### src/rtl/seg_pkg.sv
// Shared definitions for the seven-segment scan driver: segment type,
// blank pattern and the hex-digit segment table (active-low, bit0=a .. bit6=g).
package seg_pkg;

    typedef logic [6:0] seg7_t;

    localparam seg7_t SEG_BLANK = 7'h7F;

    localparam seg7_t HEX_SEG7 [16] = '{
        7'h40, 7'h79, 7'h24, 7'h30, 7'h19, 7'h12, 7'h02, 7'h78,
        7'h00, 7'h10, 7'h08, 7'h03, 7'h46, 7'h21, 7'h06, 7'h0E
    };

    // Pure lookup of the active-low segment pattern for one hex nibble.
    function automatic seg7_t hex_to_seg7(input logic [3:0] nibble);
        return HEX_SEG7[nibble];
    endfunction

endpackage

### src/rtl/seg_refresh_timer.sv
// Slot timer for the digit scan: divides clk into REFRESH_DIV-cycle slots,
// steps the digit index each slot and flags the anti-ghosting blank window.
module seg_refresh_timer
    import seg_pkg::*;
#(
    parameter int NUM_DIGITS  = 4,
    parameter int REFRESH_DIV = 50000,
    parameter int BLANK_CYC   = 64,
    parameter int IDX_W       = (NUM_DIGITS > 2) ? $clog2(NUM_DIGITS) : 1
) (
    input  logic             clk,
    input  logic             rst,
    output logic [IDX_W-1:0] idx,
    output logic             blank,
    output logic             slot_end,
    output logic             frame_wrap
);

    localparam int CNT_W = $clog2(REFRESH_DIV);
    localparam logic [CNT_W-1:0] DIV_LAST  = CNT_W'(REFRESH_DIV - 1);
    localparam logic [CNT_W-1:0] BLANK_END = CNT_W'(BLANK_CYC);
    localparam logic [IDX_W-1:0] IDX_LAST  = IDX_W'(NUM_DIGITS - 1);

    logic [CNT_W-1:0] div_cnt_q;
    logic [CNT_W-1:0] div_cnt_d;
    logic [IDX_W-1:0] idx_q;
    logic [IDX_W-1:0] idx_d;

    assign slot_end   = (div_cnt_q == DIV_LAST);
    assign frame_wrap = slot_end & (idx_q == IDX_LAST);
    assign blank      = (div_cnt_q < BLANK_END);
    assign idx        = idx_q;

    // Next-state: count within the slot, advance the digit on slot end.
    always_comb begin
        div_cnt_d = div_cnt_q + CNT_W'(1);
        idx_d     = idx_q;
        if (slot_end) begin
            div_cnt_d = {CNT_W{1'b0}};
            if (idx_q == IDX_LAST) begin
                idx_d = {IDX_W{1'b0}};
            end else begin
                idx_d = idx_q + IDX_W'(1);
            end
        end else begin
            idx_d = idx_q;
        end
    end

    // Timer state flops, cleared asynchronously.
    always_ff @(posedge clk or negedge rst) begin
        if (!rst) begin
            div_cnt_q <= {CNT_W{1'b0}};
            idx_q     <= {IDX_W{1'b0}};
        end else begin
            div_cnt_q <= div_cnt_d;
            idx_q     <= idx_d;
        end
    end

endmodule

### src/rtl/seg_scan_driver.sv
// Multiplexed common-anode seven-segment scan driver: double-buffered
// display word, frame-aligned updates, leading-zero suppression and
// registered active-low segment/dp/anode outputs.
module seg_scan_driver
    import seg_pkg::*;
#(
    parameter int NUM_DIGITS  = 4,
    parameter int REFRESH_DIV = 50000,
    parameter int BLANK_CYC   = 64
) (
    input  logic                    clk,
    input  logic                    rst,
    input  logic [4*NUM_DIGITS-1:0] value,
    input  logic                    load,
    input  logic [NUM_DIGITS-1:0]   dp_in,
    input  logic                    lz_en,
    output logic [6:0]              seg,
    output logic                    dp,
    output logic [NUM_DIGITS-1:0]   an,
    output logic                    frame_tick
);

    localparam int IDX_W  = (NUM_DIGITS > 2) ? $clog2(NUM_DIGITS) : 1;
    localparam int WORD_W = 4 * NUM_DIGITS;

    logic [IDX_W-1:0]      idx_s;
    logic                  blank_s;
    logic                  slot_end_s;
    logic                  frame_wrap_s;
    logic                  boundary_s;
    logic [3:0]            nib_s;
    logic [NUM_DIGITS-1:0] supp_s;
    logic                  run_s;

    logic [WORD_W-1:0]     pend_reg_q, pend_reg_d;
    logic [NUM_DIGITS-1:0] pend_dp_q, pend_dp_d;
    logic                  pend_valid_q, pend_valid_d;
    logic [WORD_W-1:0]     disp_reg_q, disp_reg_d;
    logic [NUM_DIGITS-1:0] disp_dp_q, disp_dp_d;
    seg7_t                 seg_q, seg_d;
    logic                  dp_q, dp_d;
    logic [NUM_DIGITS-1:0] an_q, an_d;
    logic                  frame_tick_q, frame_tick_d;

    seg_refresh_timer #(
        .NUM_DIGITS  (NUM_DIGITS),
        .REFRESH_DIV (REFRESH_DIV),
        .BLANK_CYC   (BLANK_CYC),
        .IDX_W       (IDX_W)
    ) u_timer (
        .clk        (clk),
        .rst        (rst),
        .idx        (idx_s),
        .blank      (blank_s),
        .slot_end   (slot_end_s),
        .frame_wrap (frame_wrap_s)
    );

    // The displayed word may only change on the last slot-end of a frame.
    assign boundary_s = slot_end_s & frame_wrap_s;

    // Double buffer: loads land in pending, pending moves to display at the frame boundary.
    always_comb begin
        pend_reg_d   = pend_reg_q;
        pend_dp_d    = pend_dp_q;
        pend_valid_d = pend_valid_q;
        disp_reg_d   = disp_reg_q;
        disp_dp_d    = disp_dp_q;
        if (load) begin
            pend_reg_d = value;
            pend_dp_d  = dp_in;
        end else begin
            pend_reg_d = pend_reg_q;
        end
        if (boundary_s) begin
            // A load on the boundary cycle is newer than anything pending.
            if (load) begin
                disp_reg_d = value;
                disp_dp_d  = dp_in;
            end else if (pend_valid_q) begin
                disp_reg_d = pend_reg_q;
                disp_dp_d  = pend_dp_q;
            end else begin
                disp_reg_d = disp_reg_q;
            end
            pend_valid_d = 1'b0;
        end else if (load) begin
            pend_valid_d = 1'b1;
        end else begin
            pend_valid_d = pend_valid_q;
        end
    end

    // Suppression chain from the top digit down: a digit is dropped only if it
    // and every digit above it are zero with no decimal point lit.
    always_comb begin
        supp_s = {NUM_DIGITS{1'b0}};
        run_s  = 1'b1;
        for (int k = NUM_DIGITS - 1; k >= 0; k--) begin
            run_s     = run_s & (disp_reg_q[4*k +: 4] == 4'h0) & ~disp_dp_q[k];
            supp_s[k] = run_s & (k != 0);
        end
    end

    assign nib_s = disp_reg_q[{idx_s, 2'b00} +: 4];

    // Output pattern for the currently selected digit, registered below.
    always_comb begin
        an_d         = {NUM_DIGITS{1'b1}};
        seg_d        = SEG_BLANK;
        dp_d         = 1'b1;
        frame_tick_d = frame_wrap_s;
        if (!blank_s) begin
            an_d[idx_s] = 1'b0;
            if (lz_en && supp_s[idx_s]) begin
                seg_d = SEG_BLANK;
                dp_d  = 1'b1;
            end else begin
                seg_d = hex_to_seg7(nib_s);
                dp_d  = ~disp_dp_q[idx_s];
            end
        end else begin
            an_d = {NUM_DIGITS{1'b1}};
        end
    end

    // Buffer registers.
    always_ff @(posedge clk or negedge rst) begin
        if (!rst) begin
            pend_reg_q   <= {WORD_W{1'b0}};
            pend_dp_q    <= {NUM_DIGITS{1'b0}};
            pend_valid_q <= 1'b0;
            disp_reg_q   <= {WORD_W{1'b0}};
            disp_dp_q    <= {NUM_DIGITS{1'b0}};
        end else begin
            pend_reg_q   <= pend_reg_d;
            pend_dp_q    <= pend_dp_d;
            pend_valid_q <= pend_valid_d;
            disp_reg_q   <= disp_reg_d;
            disp_dp_q    <= disp_dp_d;
        end
    end

    // Pin registers; reset leaves every pin in its inactive (high) state.
    always_ff @(posedge clk or negedge rst) begin
        if (!rst) begin
            seg_q        <= SEG_BLANK;
            dp_q         <= 1'b1;
            an_q         <= {NUM_DIGITS{1'b1}};
            frame_tick_q <= 1'b0;
        end else begin
            seg_q        <= seg_d;
            dp_q         <= dp_d;
            an_q         <= an_d;
            frame_tick_q <= frame_tick_d;
        end
    end

    assign seg        = seg_q;
    assign dp         = dp_q;
    assign an         = an_q;
    assign frame_tick = frame_tick_q;

endmodule

### config.mk
export PLATFORM = asap7
export DESIGN_NAME = seg_scan_driver
export DESIGN_NICKNAME = d
export VERILOG_FILES = /design/src/rtl/seg_pkg.sv /design/src/rtl/seg_refresh_timer.sv /design/src/rtl/seg_scan_driver.sv
export SDC_FILE = /design/constraint.sdc
export NUM_CORES = 1
export LEC_CHECK = 0
export BUFFER_PORTS_ARGS = -buffer_cell BUFx4_ASAP7_75t_R
export CAP_MARGIN = 15
export CORE_ASPECT_RATIO = 1.25
export CORE_MARGIN = 1.5
export CORE_UTILIZATION = 55
export CORNER = TC
export CTS_CLUSTER_SIZE = 24
export DETAILED_ROUTE_END_ITERATION = 7
export PLACE_DENSITY_LB_ADDON = 0.05
export SETUP_SLACK_MARGIN = 5.0
export SLEW_MARGIN = 20
export SYNTH_ARGS = -nofsm -noshare
export SYNTH_HDL_FRONTEND = slang
export SYNTH_SLANG_ARGS = --single-unit
### constraint.sdc
# times in ps, capacitances in fF
create_clock -name clk -period 390 [get_ports clk]
set_clock_uncertainty 5 [all_clocks]
set_input_delay 78 -clock clk [delete_from_list [all_inputs] [get_ports clk]]
set_output_delay 78 -clock clk [all_outputs]
set_load 3 [all_outputs]
=== Yosys cells after proc, flatten, opt, wreduce, memory -nomap -nowiden ===
Memories as Yosys holds them, arrays and structs flattened.
Index checks and enable logic that the tools add are counted.

* Input bits: 24
* Register bits: 72
* Bits in read-only memories: 112
* Memories: 1
* Word-level logic and storage cells: 63
* Output and inout bits: 13

{| class="wikitable"
|+ Memory list
! memory !! depth !! bits a word !! rd ports !! clocked after Yosys merged registers in !! write ports !! RTL line !! RTL
|-
| (name not given) || 16 || 7 || 1 || 0 || 0 || seg_pkg.sv:16 || <nowiki>return HEX_SEG7[nibble];</nowiki>
|}

* Eq/ne operators: 2
* Reduce and logical (&&, ||, !) cells: 8
* $lt $le $gt $ge: 4
* Bitwise operators: 13
* Multiplexer cells: 21
* $add $sub $neg: 2
* Shift-type cells: 1

{| class="wikitable"
|+ Operators with widths
! operator !! count
|-
| 2-to-1 mux 16 bit || 3
|-
| 2-to-1 mux 7 bit || 4
|-
| adder 16 x 1 -> 16 bit, second input constant || 1
|-
| == test 16 bit, second input constant || 1
|-
| less-than comparator 16 x 7 -> 1 bit, second input constant || 1
|-
| indexed part select 16 x 5 -> 4 bit || 1
|-
| zero test 4 bit || 3
|-
| 2-to-1 mux 4 bit || 3
|-
| bitwise AND 1 bit || 7
|-
| 2-to-1 mux 1 bit || 7
|-
| greater-or-equal comparator 5 bit, second input constant || 1
|-
| inverter 4 -> 5 bit || 1
|-
| binary-select mux 1 bit (select 2 bit) || 2
|-
| inverter 1 bit || 4
|-
| inverter 4 bit || 1
|-
| nonzero test 2 bit || 2
|-
| less-than comparator 2 x 3 -> 1 bit, second input constant || 1
|-
| adder 2 x 1 -> 2 bit, second input constant || 1
|-
| demux 1 bit (select 2 bit) || 1
|-
| == test 2 bit, second input constant || 1
|-
| greater-or-equal comparator 2 x 1 -> 1 bit, second input constant || 1
|-
| logical AND 1 bit || 2
|-
| 2-to-1 mux 2 bit || 1
|-
| AND reduction 2 bit || 1
|}

=== Logic depth before layout (Yosys ltp) ===
Gate-level depths: netlist of the first run.

* Word-level depth: 11
* Mapped depth: 8
* Gate-level depth less buffers: 5

=== Hierarchy ===
Synthesis of the first run repeated with hierarchy kept, for this count alone.

* Cells, all modules: 313
* Area total of the unflattened synthesis: 51.351 µm²

{| class="wikitable"
|+ By module, submodules not included
! module !! times used !! area an instance (µm²) !! seq. area each (µm²) !! cells each
|-
| seg_scan_driver || 1 || 38.593 || 20.470 || 238
|-
| seg_refresh_timer || 1 || 12.758 || 6.823 || 75
|}

=== Worst setup path after synthesis of the first run ===
OpenSTA, ideal clock, no wires.

* Path kind: register -> register
* Start: reg u_timer.div_cnt_q[0]
* End: reg u_timer.div_cnt_q[15]
* Cell stages (with the launch flop): 6
* Library setup time: 18.6 ps
* Period minus slack after synthesis: 308.7 ps
* Required time: 366.4 ps
* Buffers on the path: 0
* Data arrival time: 285.1 ps
* Setup slack: 81.3 ps
* Cells stage by stage: DFFASRHQNx1 -> OR5x1 -> OR3x1 -> OR4x1 -> XOR2x2 -> AND2x4

* Word-level cells in the longest chain between the ends: 2
* Elaborated cells between the ends (all ways): 3
* Classes of those cells: 1 x add/sub; 1 x eq/ne; 1 x mux

{| class="wikitable"
|+ Ends and longest elaborated chain
! element !! RTL line !! RTL
|-
| start: declaration || seg_refresh_timer.sv:24 || <nowiki>logic [CNT_W-1:0] div_cnt_q;</nowiki>
|-
| start signal: assignment || seg_refresh_timer.sv:53 || <nowiki>div_cnt_q <= {CNT_W{1'b0}};</nowiki>
|-
| start signal: assignment || seg_refresh_timer.sv:56 || <nowiki>div_cnt_q <= div_cnt_d;</nowiki>
|-
| adder 16 x 1 -> 16 bit / == test 16 bit (equally long branches) || seg_refresh_timer.sv:36, seg_refresh_timer.sv:29 ||
|-
| 2-to-1 mux 16 bit (*) || seg_refresh_timer.sv:38 || <nowiki>if (slot_end) begin</nowiki>
|-
| net u_timer.div_cnt_d[15] || seg_refresh_timer.sv:25 || <nowiki>logic [CNT_W-1:0] div_cnt_d;</nowiki>
|}

Mark *: on every way through the listed nets, which the timed path passes. The rest lies on a longest branch.
A chain may end at the register's enable or synchronous reset.

=== Worst setup path in the final report of the first run ===
Ends and elaborated chain as after synthesis.

==> run metrics, run 1 <==
die span in y 13.74 um; # DRC 0; final instance area 60.42 um2; R2R setup slack approximately 63 ps; Async SR Flop Fraction 100.0%; Slew HR around 40%; CTS Hold Bufs 0; setup violators final 0; DR iter-0 viols 104; Syn Inst Count 313; Worst-path clk slew 32 ps; core area about 90 um2; count of boundary I/O pins 37; PortBufs 36; dpl cells 489; CTS max path bufs 2; Data arrival, critical path 368 ps; largest net degree at the start of global routing 73; register bit total from synthesis between 70 and 80; grt ovf 0; layout cell share with drive strength beyond 1 28.30%; XOR/XNOR Fraction of Synth Area 2.846%; CP Depth 5; routed length on M2 roughly 300 um; critical path class reg -> reg; CTS-repair resized insts 0; dpl ws 71.74 ps; max_cap viols 0; Die W 11.59 um; CTS HTree Levels 3; first-pass GRT wire length 1349 um; Worst-Skew Late Latency between 60 and 70 ps; CP Buf/Inv Count 0; Non-Filler Instances 502; RSZ-0062 raised after global routing false; VDD IR max 1.639 mV; first drt pass iteration count 4; synthesized area slightly above 50 um2; vias after detailed routing approximately 3100; Antenna Nets Post-Route 0; LEAKAGE approximately 47 nW; Critical Path RT 432 ps; average wire per standard cell approximately 1.6 um; Num CTS Buffers 9; GP Congestion between 0.5 and 0.6; Compound-Gate Fraction of Synth Area between 10% and 20%; pin slew with the least headroom to its limit 192.3 ps; Adder-Cell Fraction of Synth Area 0.2587%; Yosys Warn Count 1; Worst Setup End Kind register; DR vias/cell 6.259; largest family of logic cells by synthesized area simple AND/OR/NAND/NOR gates; status completed; Final period util 83.83%; CP max-delay cell DFFASRHQNx1; Post-CTS Setup Repair Bufs 0; Cell Pwr Density between 5000 and 6000 mW/mm2; die footprint 159.2 um2; Total Wirelength 792 um; post-DP HPWL 589.9 um; Distinct cells, synth 32; R2R depth 5; Slew Viols, Final 0; crit path cell chain OR5x1, OR3x1, OR4x1, XOR2x2, AND2x4; Sw Pwr about 85 uW; Seq pwr share 54.3%; antenna fix cells 0; Syn Area/Cell 0.1621 um2; startpoint types register; hold path cells 2; Cell Int Power 236.4 uW; total track usage 6.342%; Area Overhead vs Synth 19.11%; routed wl M4 50 um; initial core utilization 56.46%; most frequent cells in the layout 72 x DFFASRHQNx1, 72 x TIEHIx1, 36 x BUFx4, 32 x NAND2x1, 26 x AO21x1; Clock power frac 37.0%; final core utilization 67.25%; Gate power share 8.6%; Setup WS post-layout 63.07 ps; vias in the first global route a little under 3000; cell family with most CP delay simple AND/OR/NAND/NOR gates; final hold violations 0; hold crit path type in -> reg; minimum clock period between 300 and 400 ps; Max Clk Rate ~3.1 GHz; Primary FF master, synth DFFASRHQNx1; CTS Root Buffer Type BUFx2; # clock sinks 72; Crit Path Max Fanout 6; Placed Area 59.14 um2; CP max stage delay 84 ps; DR WL M3 411 um; TNS Setup 0 ps; Site Rows 39; post-synthesis simple-gate area fraction 20.95%; Net Sw Frac 26.49%; Seq/Total Area, Yosys 53.81%; final net count 446; CTS tree done
final timing paths:
kind,startpoint,endpoint
max in group asynchronous,rst,dp
setup / recovery,u_timer.div_cnt_q[0],u_timer.div_cnt_q[15]
setup reg to reg,u_timer.div_cnt_q[0],u_timer.div_cnt_q[15]
min in group asynchronous,rst,u_timer.div_cnt_q[9]
hold reg to reg,pend_valid_q,pend_valid_q
hold / removal,value[5],pend_reg_q[5]
synthesized netlist by cell type, types with 2 or more instances:
master,instances,area (um2)
DFFASRHQNx1,72,27.29
NAND2x1,32,2.799
AO21x1,26,2.274
NOR2x1,25,2.187
INVx1,24,1.050
OA21x2,23,2.347
AND2x2,14,1.225
OR3x1,11,0.9623
AND3x1,9,0.7873
AND4x1,8,0.8165
BUFx2,8,0.5832
AO211x2,7,1.633
OA211x2,7,0.8165
XOR2x2,7,1.123
OR4x1,6,0.6124
AND5x1,4,0.4666
AO221x1,4,0.5832
AOI211x1,4,0.6998
OR2x2,4,0.3499
BUFx3,3,0.2624
OAI21x1,3,0.3499
XNOR2x2,2,0.3208
area by class of cell:
cell class                 count  area [um2]
clock buffer                  13       1.283
inverter                      25       1.108
fill                         489       29.42
multi-input combinational    202       21.17
tap                           78       2.274
tie                           72       3.149
sequential                    72       27.29
timing repair buffer          40       4.141
flip-flops by register name, summed over array words and instances (netlist names), 2 cells and up:
name and count:
pend_reg_q 16, disp_dp_q 4, pend_dp_q 4, an 4, u_timer.div_cnt_q 16, u_timer.idx 2, seg 7, disp_reg_q 16
power by group through the flow:
| stage | combinational (mW) | sequential [mW] | clock (mW) |
|---|---|---|---|
| after floorplan | 0.0159 | 0.180 | 0 |
| after global routing | 0.0297 | 0.175 | 0.129 |
| final | 0.0277 | 0.175 | 0.119 |
| after detailed placement | 0.0276 | 0.180 | 0 |
| after global placement | 0.0273 | 0.180 | 0 |
| after CTS | 0.0276 | 0.175 | 0.121 |
per-layer routing:
metal | vias to the layer above | share of wire [%] | track usage (%)
M7 | - | 0 | 0
M6 | 0 | 0 | 0
M5 | 0 | 4.0 | 2.850
M4 | 31 | 6.3 | 1.825
M3 | 164 | 52 | 13.13
M2 | 1733 | 38 | 13.25
M1 | 1214 | - | -
logic make-up after synthesis:
| family | after synthesis |
|---|---|
| AND/OR/NAND/NOR | 116 |
| buffers and inverters | 38 |
| adder cells (fa/ha/maj) | 1 |
| other | 1 |
| flip-flops | 72 |
| AO/OA/AOI/OAI | 76 |
| XOR/XNOR | 9 |
through the flow:
step           total power, mW  hold slack [ps]
2_1_floorplan           0.1961            46.33
3_3_place_gp            0.2077            52.81
3_5_place_dp            0.2080            53.91
4_1_cts                 0.3237            33.72
5_1_grt                 0.3337            28.04
6_report                0.3217            36.15
No activity file was read; power rests on OpenSTA's default activity.
==> inputs of run 2 (changes only) <==
Settings changed: CORE_UTILIZATION 55 to 54.
Clock period 390 ps to 300 ps, I/O delays scaled along.
==> run metrics, run 2 (synthesized netlist as in run 1, its figures left out) <==
Gate power share 8.3% (-0.3 points); Crit Path Max Fanout 7 (+1); first-pass GRT wire length 1365 um (+1.2%); DR vias/cell 6.025 (-3.7%); vias after detailed routing 3163 (+0.67%); TNS Setup 0 ps (unchanged); setup violators final 0 (unchanged); Num CTS Buffers 9 (unchanged); count of boundary I/O pins 37 (unchanged); crit path cell chain BUFx3, AND2x4, AO211x2, OA211x2, OA211x2, OR4x1; Worst-Skew Late Latency 65 ps (+3 ps); CTS Hold Bufs 0 (unchanged); Worst-path clk slew 37 ps (+6 ps); Die W 11.67 um (+0.68%); post-DP HPWL 608.7 um (+3.2%); top flop regs disp_reg_q x16, pend_reg_q x16, u_timer.div_cnt_q x16; VDD IR max 3.001 mV (+83%); max_cap viols 0 (unchanged); die span in y 13.84 um (+0.72%); Critical Path RT 352 ps (-79 ps); PortBufs 36 (unchanged); Clock power frac 40.0% (+3.0 points); Total Wirelength 821 um (+3.7%); CTS max path bufs 2 (unchanged); GP Congestion 0.5484 (-2.4%); average wire per standard cell 1.564 um (-0.88%); critical path class reg -> reg; final core utilization 69.04% (+1.8 points); status completed; total track usage 6.476% (+0.13 points); Antenna Nets Post-Route 0 (unchanged); minimum clock period 292.5 ps (-34.43 ps); dpl cells 501 (+2.5%); antenna fix cells 0 (unchanged); pin slew with the least headroom to its limit 179.8 ps (-12.50 ps); CP max-delay cell DFFASRHQNx1; Worst Setup End Kind register; DR iter-0 viols 105 (+0.96%); Cell Pwr Density 6986 mW/mm2 (+31%); largest net degree at the start of global routing 63 (-14%); Slew HR 43.82% (+3.9 points); Net Sw Frac 28.21% (+1.7 points); CTS Root Buffer Type BUFx2; layout cell share with drive strength beyond 1 32.44% (+4.1 points); vias in the first global route 2947 (-0.20%); # clock sinks 72 (unchanged); Site Rows 39 (unchanged); Max Clk Rate 3.419 GHz (+12%); Slew Viols, Final 0 (unchanged); final net count 466 (+4.5%); initial core utilization 55.75% (-0.71 points); CP Buf/Inv Count 1 (+1); first drt pass iteration count 4 (unchanged); fillcell total 475 (-2.9%); CP most frequent cell OA211x2; Cell Int Power 315.0 uW (+33%); most frequent cells in the layout 72 x DFFASRHQNx1, 72 x TIEHIx1, 36 x BUFx4, 32 x NAND2x1, 26 x AO21x1; die footprint 161.4 um2 (+1.4%); final hold violations 0 (unchanged); core area 90.98 um2 (+1.3%); CTS HTree Levels 3 (unchanged); grt ovf 0 (unchanged); Final period util 97.50% (+14 points); Area Overhead vs Synth 23.83%; startpoint types register; Seq pwr share 51.7% (-2.6 points); CTS tree done; Sw Pwr 123.8 uW (+45%); Data arrival, critical path 345 ps (-24 ps); hold crit path type in -> reg; Non-Filler Instances 525 (+4.6%); # DRC 0 (unchanged); cell family with most CP delay compound AO/OA/AOI/OAI gates; LEAKAGE 51.81 nW (+10%); RSZ-0062 raised after global routing true; CP max stage delay 78 ps (-6 ps)
run 2: final timing paths:
path / start / to / slack (ps) / cells past startpoint
worst max-delay path: u_timer.idx[1] / seg[0] / 7 / 6
worst min-delay path: dp_in[2] / pend_dp_q[2] / 14 / 2
worst max register to register: u_timer.idx[1] / seg[0] / 7 / 6
worst min register to register: pend_valid_q / pend_valid_q / 53 / 1
max in group asynchronous: rst / disp_reg_q[12] / 170 / 2
min in group asynchronous: rst / u_timer.idx[0] / 15 / 1
run 2: power groups by stage:
stage / Clock, mW / Combinational [mW] / Sequential (mW)
finish: 0.176 / 0.0364 / 0.227
global route: 0.188 / 0.0390 / 0.227
CTS: 0.178 / 0.0363 / 0.227
detailed placement: 0 / 0.0363 / 0.235
global placement: 0 / 0.0360 / 0.234
floorplan: 0 / 0.0207 / 0.234
run 2: worst register-to-register path, delay by kind of cell (launching register included):
| kind | cells | stage delay (ps) |
|---|---|---|
| compound gates | 3 | 115 |
| simple gates | 2 | 55 |
| flops | 1 | 78 |
| buf+inv | 1 | 34 |
run 2: stage by stage:
step,instance area [um2],hold WS (ps),setup slack [ps],power [mW]
after floorplan,53.83,28.33,-0.5490,0.2550
after global placement,60.13,53.94,5.959,0.2705
after detailed placement,60.13,54.05,0.1581,0.2708
after CTS,62.11,11.45,7.924,0.4415
after global routing,62.81,4.802,2.266,0.4535
final,62.81,13.90,7.497,0.4388
run 2: cell type report:
type	instances	area, um2	area share [%]
flip-flops and latches	72	27.29	43.45
clock inverters	3	0.2624	0.4178
tie cells	72	3.149	5.014
repair buffers	60	5.949	9.471
inverters	25	1.108	1.764
clock buffers	13	1.312	2.089
well taps	78	2.274	3.621
multi-input cells	202	21.46	34.17
run 2: timing repair:
action | 4_1_cts | 5_1_grt
setup endpoints to repair | 20 | 18
setup buffers | 4 | 4
gates resized for setup | 2 | 4
pin swaps | 0 | 5
run 2: routing by layer:
metal	track usage [%]	wire length [um]	share of wire, %	up-vias
M1	-	-	-	1257
M5	2.959	30	3.7	0
M2	14.14	315	38	1762
M4	1.833	46	5.6	26
M7	0	0	0	-
M3	12.87	429	52	118
M6	0	0	0	0
==> inputs of run 3 (changes only) <==
Settings changed: BUFFER_PORTS_ARGS -buffer_cell BUFx4_ASAP7_75t_R to unset, CORE_UTILIZATION 54 to 55, DONT_BUFFER_PORTS set to 1.
==> run metrics, run 3 (synthesized netlist as in run 1, its figures left out) <==
status completed; Worst Setup End Kind register; first drt pass iteration count 4 (unchanged); # DRC 0 (unchanged); final net count 477 (+2.4%); Critical Path RT 341 ps (-11 ps); count of boundary I/O pins 37 (unchanged); Final period util 96.13% (-1.4 points); Top Layer Used M5; average wire per standard cell 1.603 um (+2.5%); startpoint types register; dpl ws 13.82 ps (+13.67 ps); footprint of the multi-input gates 21.30 um2 (-0.75%); Crit Path Max Fanout 7 (unchanged); storage element area 27.29 um2 (unchanged); Total Wirelength 859 um (+4.6%); antenna fix cells 0 (unchanged); grt ovf 0 (unchanged); CP Buf/Inv Count 2 (+1); Num CTS Buffers 9 (unchanged); Setup WS post-layout 11.61 ps (+4.117 ps); CP max stage delay 80 ps (+2 ps); final core utilization 69.69% (+0.65 points); die footprint 159.2 um2 (-1.4%); DR WL M3 444 um (+3.5%); vias in the first global route 2973 (+0.88%); CP max-delay cell DFFASRHQNx1; top flop regs disp_reg_q x16, pend_reg_q x16, u_timer.div_cnt_q x16; vias after detailed routing 3246 (+2.6%); routed wl M4 51 um (+11%); Die W 11.59 um (-0.68%); routed length on M2 330 um (+4.8%); setup violators final 0 (unchanged); largest net degree at the start of global routing 73 (+16%); minimum clock period 288.4 ps (-4.117 ps); post-DP HPWL 587.2 um (-3.5%); CTS Root Buffer Type BUFx2; max_cap viols 0 (unchanged); final hold violations 0 (unchanged); fillcell total 496 (+4.4%); CTS HTree Levels 3 (unchanged); pin slew with the least headroom to its limit 154.3 ps (-25.43 ps); Non-Filler Instances 536 (+2.1%); Data arrival, critical path 330 ps (-15 ps); Area Overhead vs Synth 23.43%; initial core utilization 56.46% (+0.71 points); cell family with most CP delay simple AND/OR/NAND/NOR gates; GP Congestion 0.5382 (-1.9%); RSZ-0062 raised after global routing false; DR vias/cell 6.056 (+0.52%); VDD IR max 2.464 mV (-18%); critical path class reg -> reg; Slew Viols, Final 0 (unchanged); first-pass GRT wire length 1373 um (+0.59%); Cell Pwr Density 6798 mW/mm2 (-2.7%); CTS max path bufs 2 (unchanged); Worst R2R Start u_timer.div_cnt_q[9]; Slew HR 51.77% (+7.9 points); LEAKAGE 50.37 nW (-2.8%); crit path launch u_timer.div_cnt_q[9]; dpl cells 465 (-7.2%); crit path cell chain BUFx3, NOR2x1, AND5x1, NAND3x2, BUFx10, NAND2x1, OA21x2; CTS tree done; most frequent cells in the layout 72 x DFFASRHQNx1, 72 x TIEHIx1, 54 x BUFx2, 32 x NAND2x1, 26 x AO21x1; # clock sinks 72 (unchanged); Max Clk Rate 3.468 GHz (+1.4%); hold crit path type in -> async; Worst-path clk slew 35 ps (-3 ps); PortBufs 0 (-100%); layout cell share with drive strength beyond 1 33.84% (+1.4 points); total track usage 6.561% (+0.085 points); Antenna Nets Post-Route 0 (unchanged); core area 89.84 um2 (-1.2%); Site Rows 39 (unchanged); die span in y 13.74 um (-0.72%); DR iter-0 viols 86 (-18%); Worst-Skew Late Latency 64 ps (about the same)
==> run 3: changes by cell type in the layout (fill, tap and decap cells not counted), sizes merged <==
cell  before  now
BUF       73   85
INV       28   27
==> run 3: through the flow <==
| step | power (mW) | hold slack [ps] | setup TNS (ps) | instance area [um2] |
|---|---|---|---|---|
| 2_1_floorplan | 0.2550 | 28.33 | -0.5490 | 53.83 |
| 3_3_place_gp | 0.2531 | 35.27 | 0 | 56.51 |
| 3_5_place_dp | 0.2532 | 35.22 | 0 | 56.51 |
| 4_1_cts | 0.4270 | 0.3216 | 0 | 61.00 |
| 5_1_grt | 0.4396 | 1.880 | 0 | 62.61 |
| 6_report | 0.4256 | 6.560 | 0 | 62.61 |
==> run 3: worst reg2reg max path: cells and delay by family (launching register included) <==
family	cells	stage delay [ps]
buf+inv	2	62
compound gates	1	23
simple gates	4	100
flops	1	80
==> run 3: final timing paths <==
kind                             endpoint  cells after the start  slack, ps
setup / recovery            disp_reg_q[8]                      7         12
hold / removal             pend_reg_q[14]                      2          7
setup reg to reg            disp_reg_q[8]                      7         12
hold reg to reg              pend_valid_q                      1         53
max in group asynchronous              dp                      2        221
min in group clk           pend_reg_q[10]                      2         11
==> run 3: layer usage <==
layer  vias up  global-route usage, %
M7           -                      0
M6           0                      0
M5           0                  2.799
M4          27                  2.351
M3         137                  13.19
M2        1804                  13.92
M1        1278                      -
==> run 3: power breakdown <==
| part | leakage [nW] | switching, mW | internal, mW |
|---|---|---|---|
| sequential | 13.2 | 0.00328 | 0.224 |
| combinational | 35.6 | 0.0207 | 0.0166 |
| clock | 1.52 | 0.0939 | 0.0673 |
| total | 50.4 | 0.118 | 0.308 |
==> run 3: final cells by class <==
cell class	instances	share of cell area (%)
Inverter	25	1.770
Tap cell	78	3.633
Clock buffer	14	2.003
Clock inverter	2	0.2329
Multi-Input combinational cell	202	34.02
Timing Repair Buffer	71	9.711
Sequential cell	72	43.60
Tie cell	72	5.030
==> run 3: what timing repair did <==
item	CTS	global route
setup endpoints to repair	0	17
hold buffers	41	1
hold endpoints to repair	93	24
setup buffers	0	10
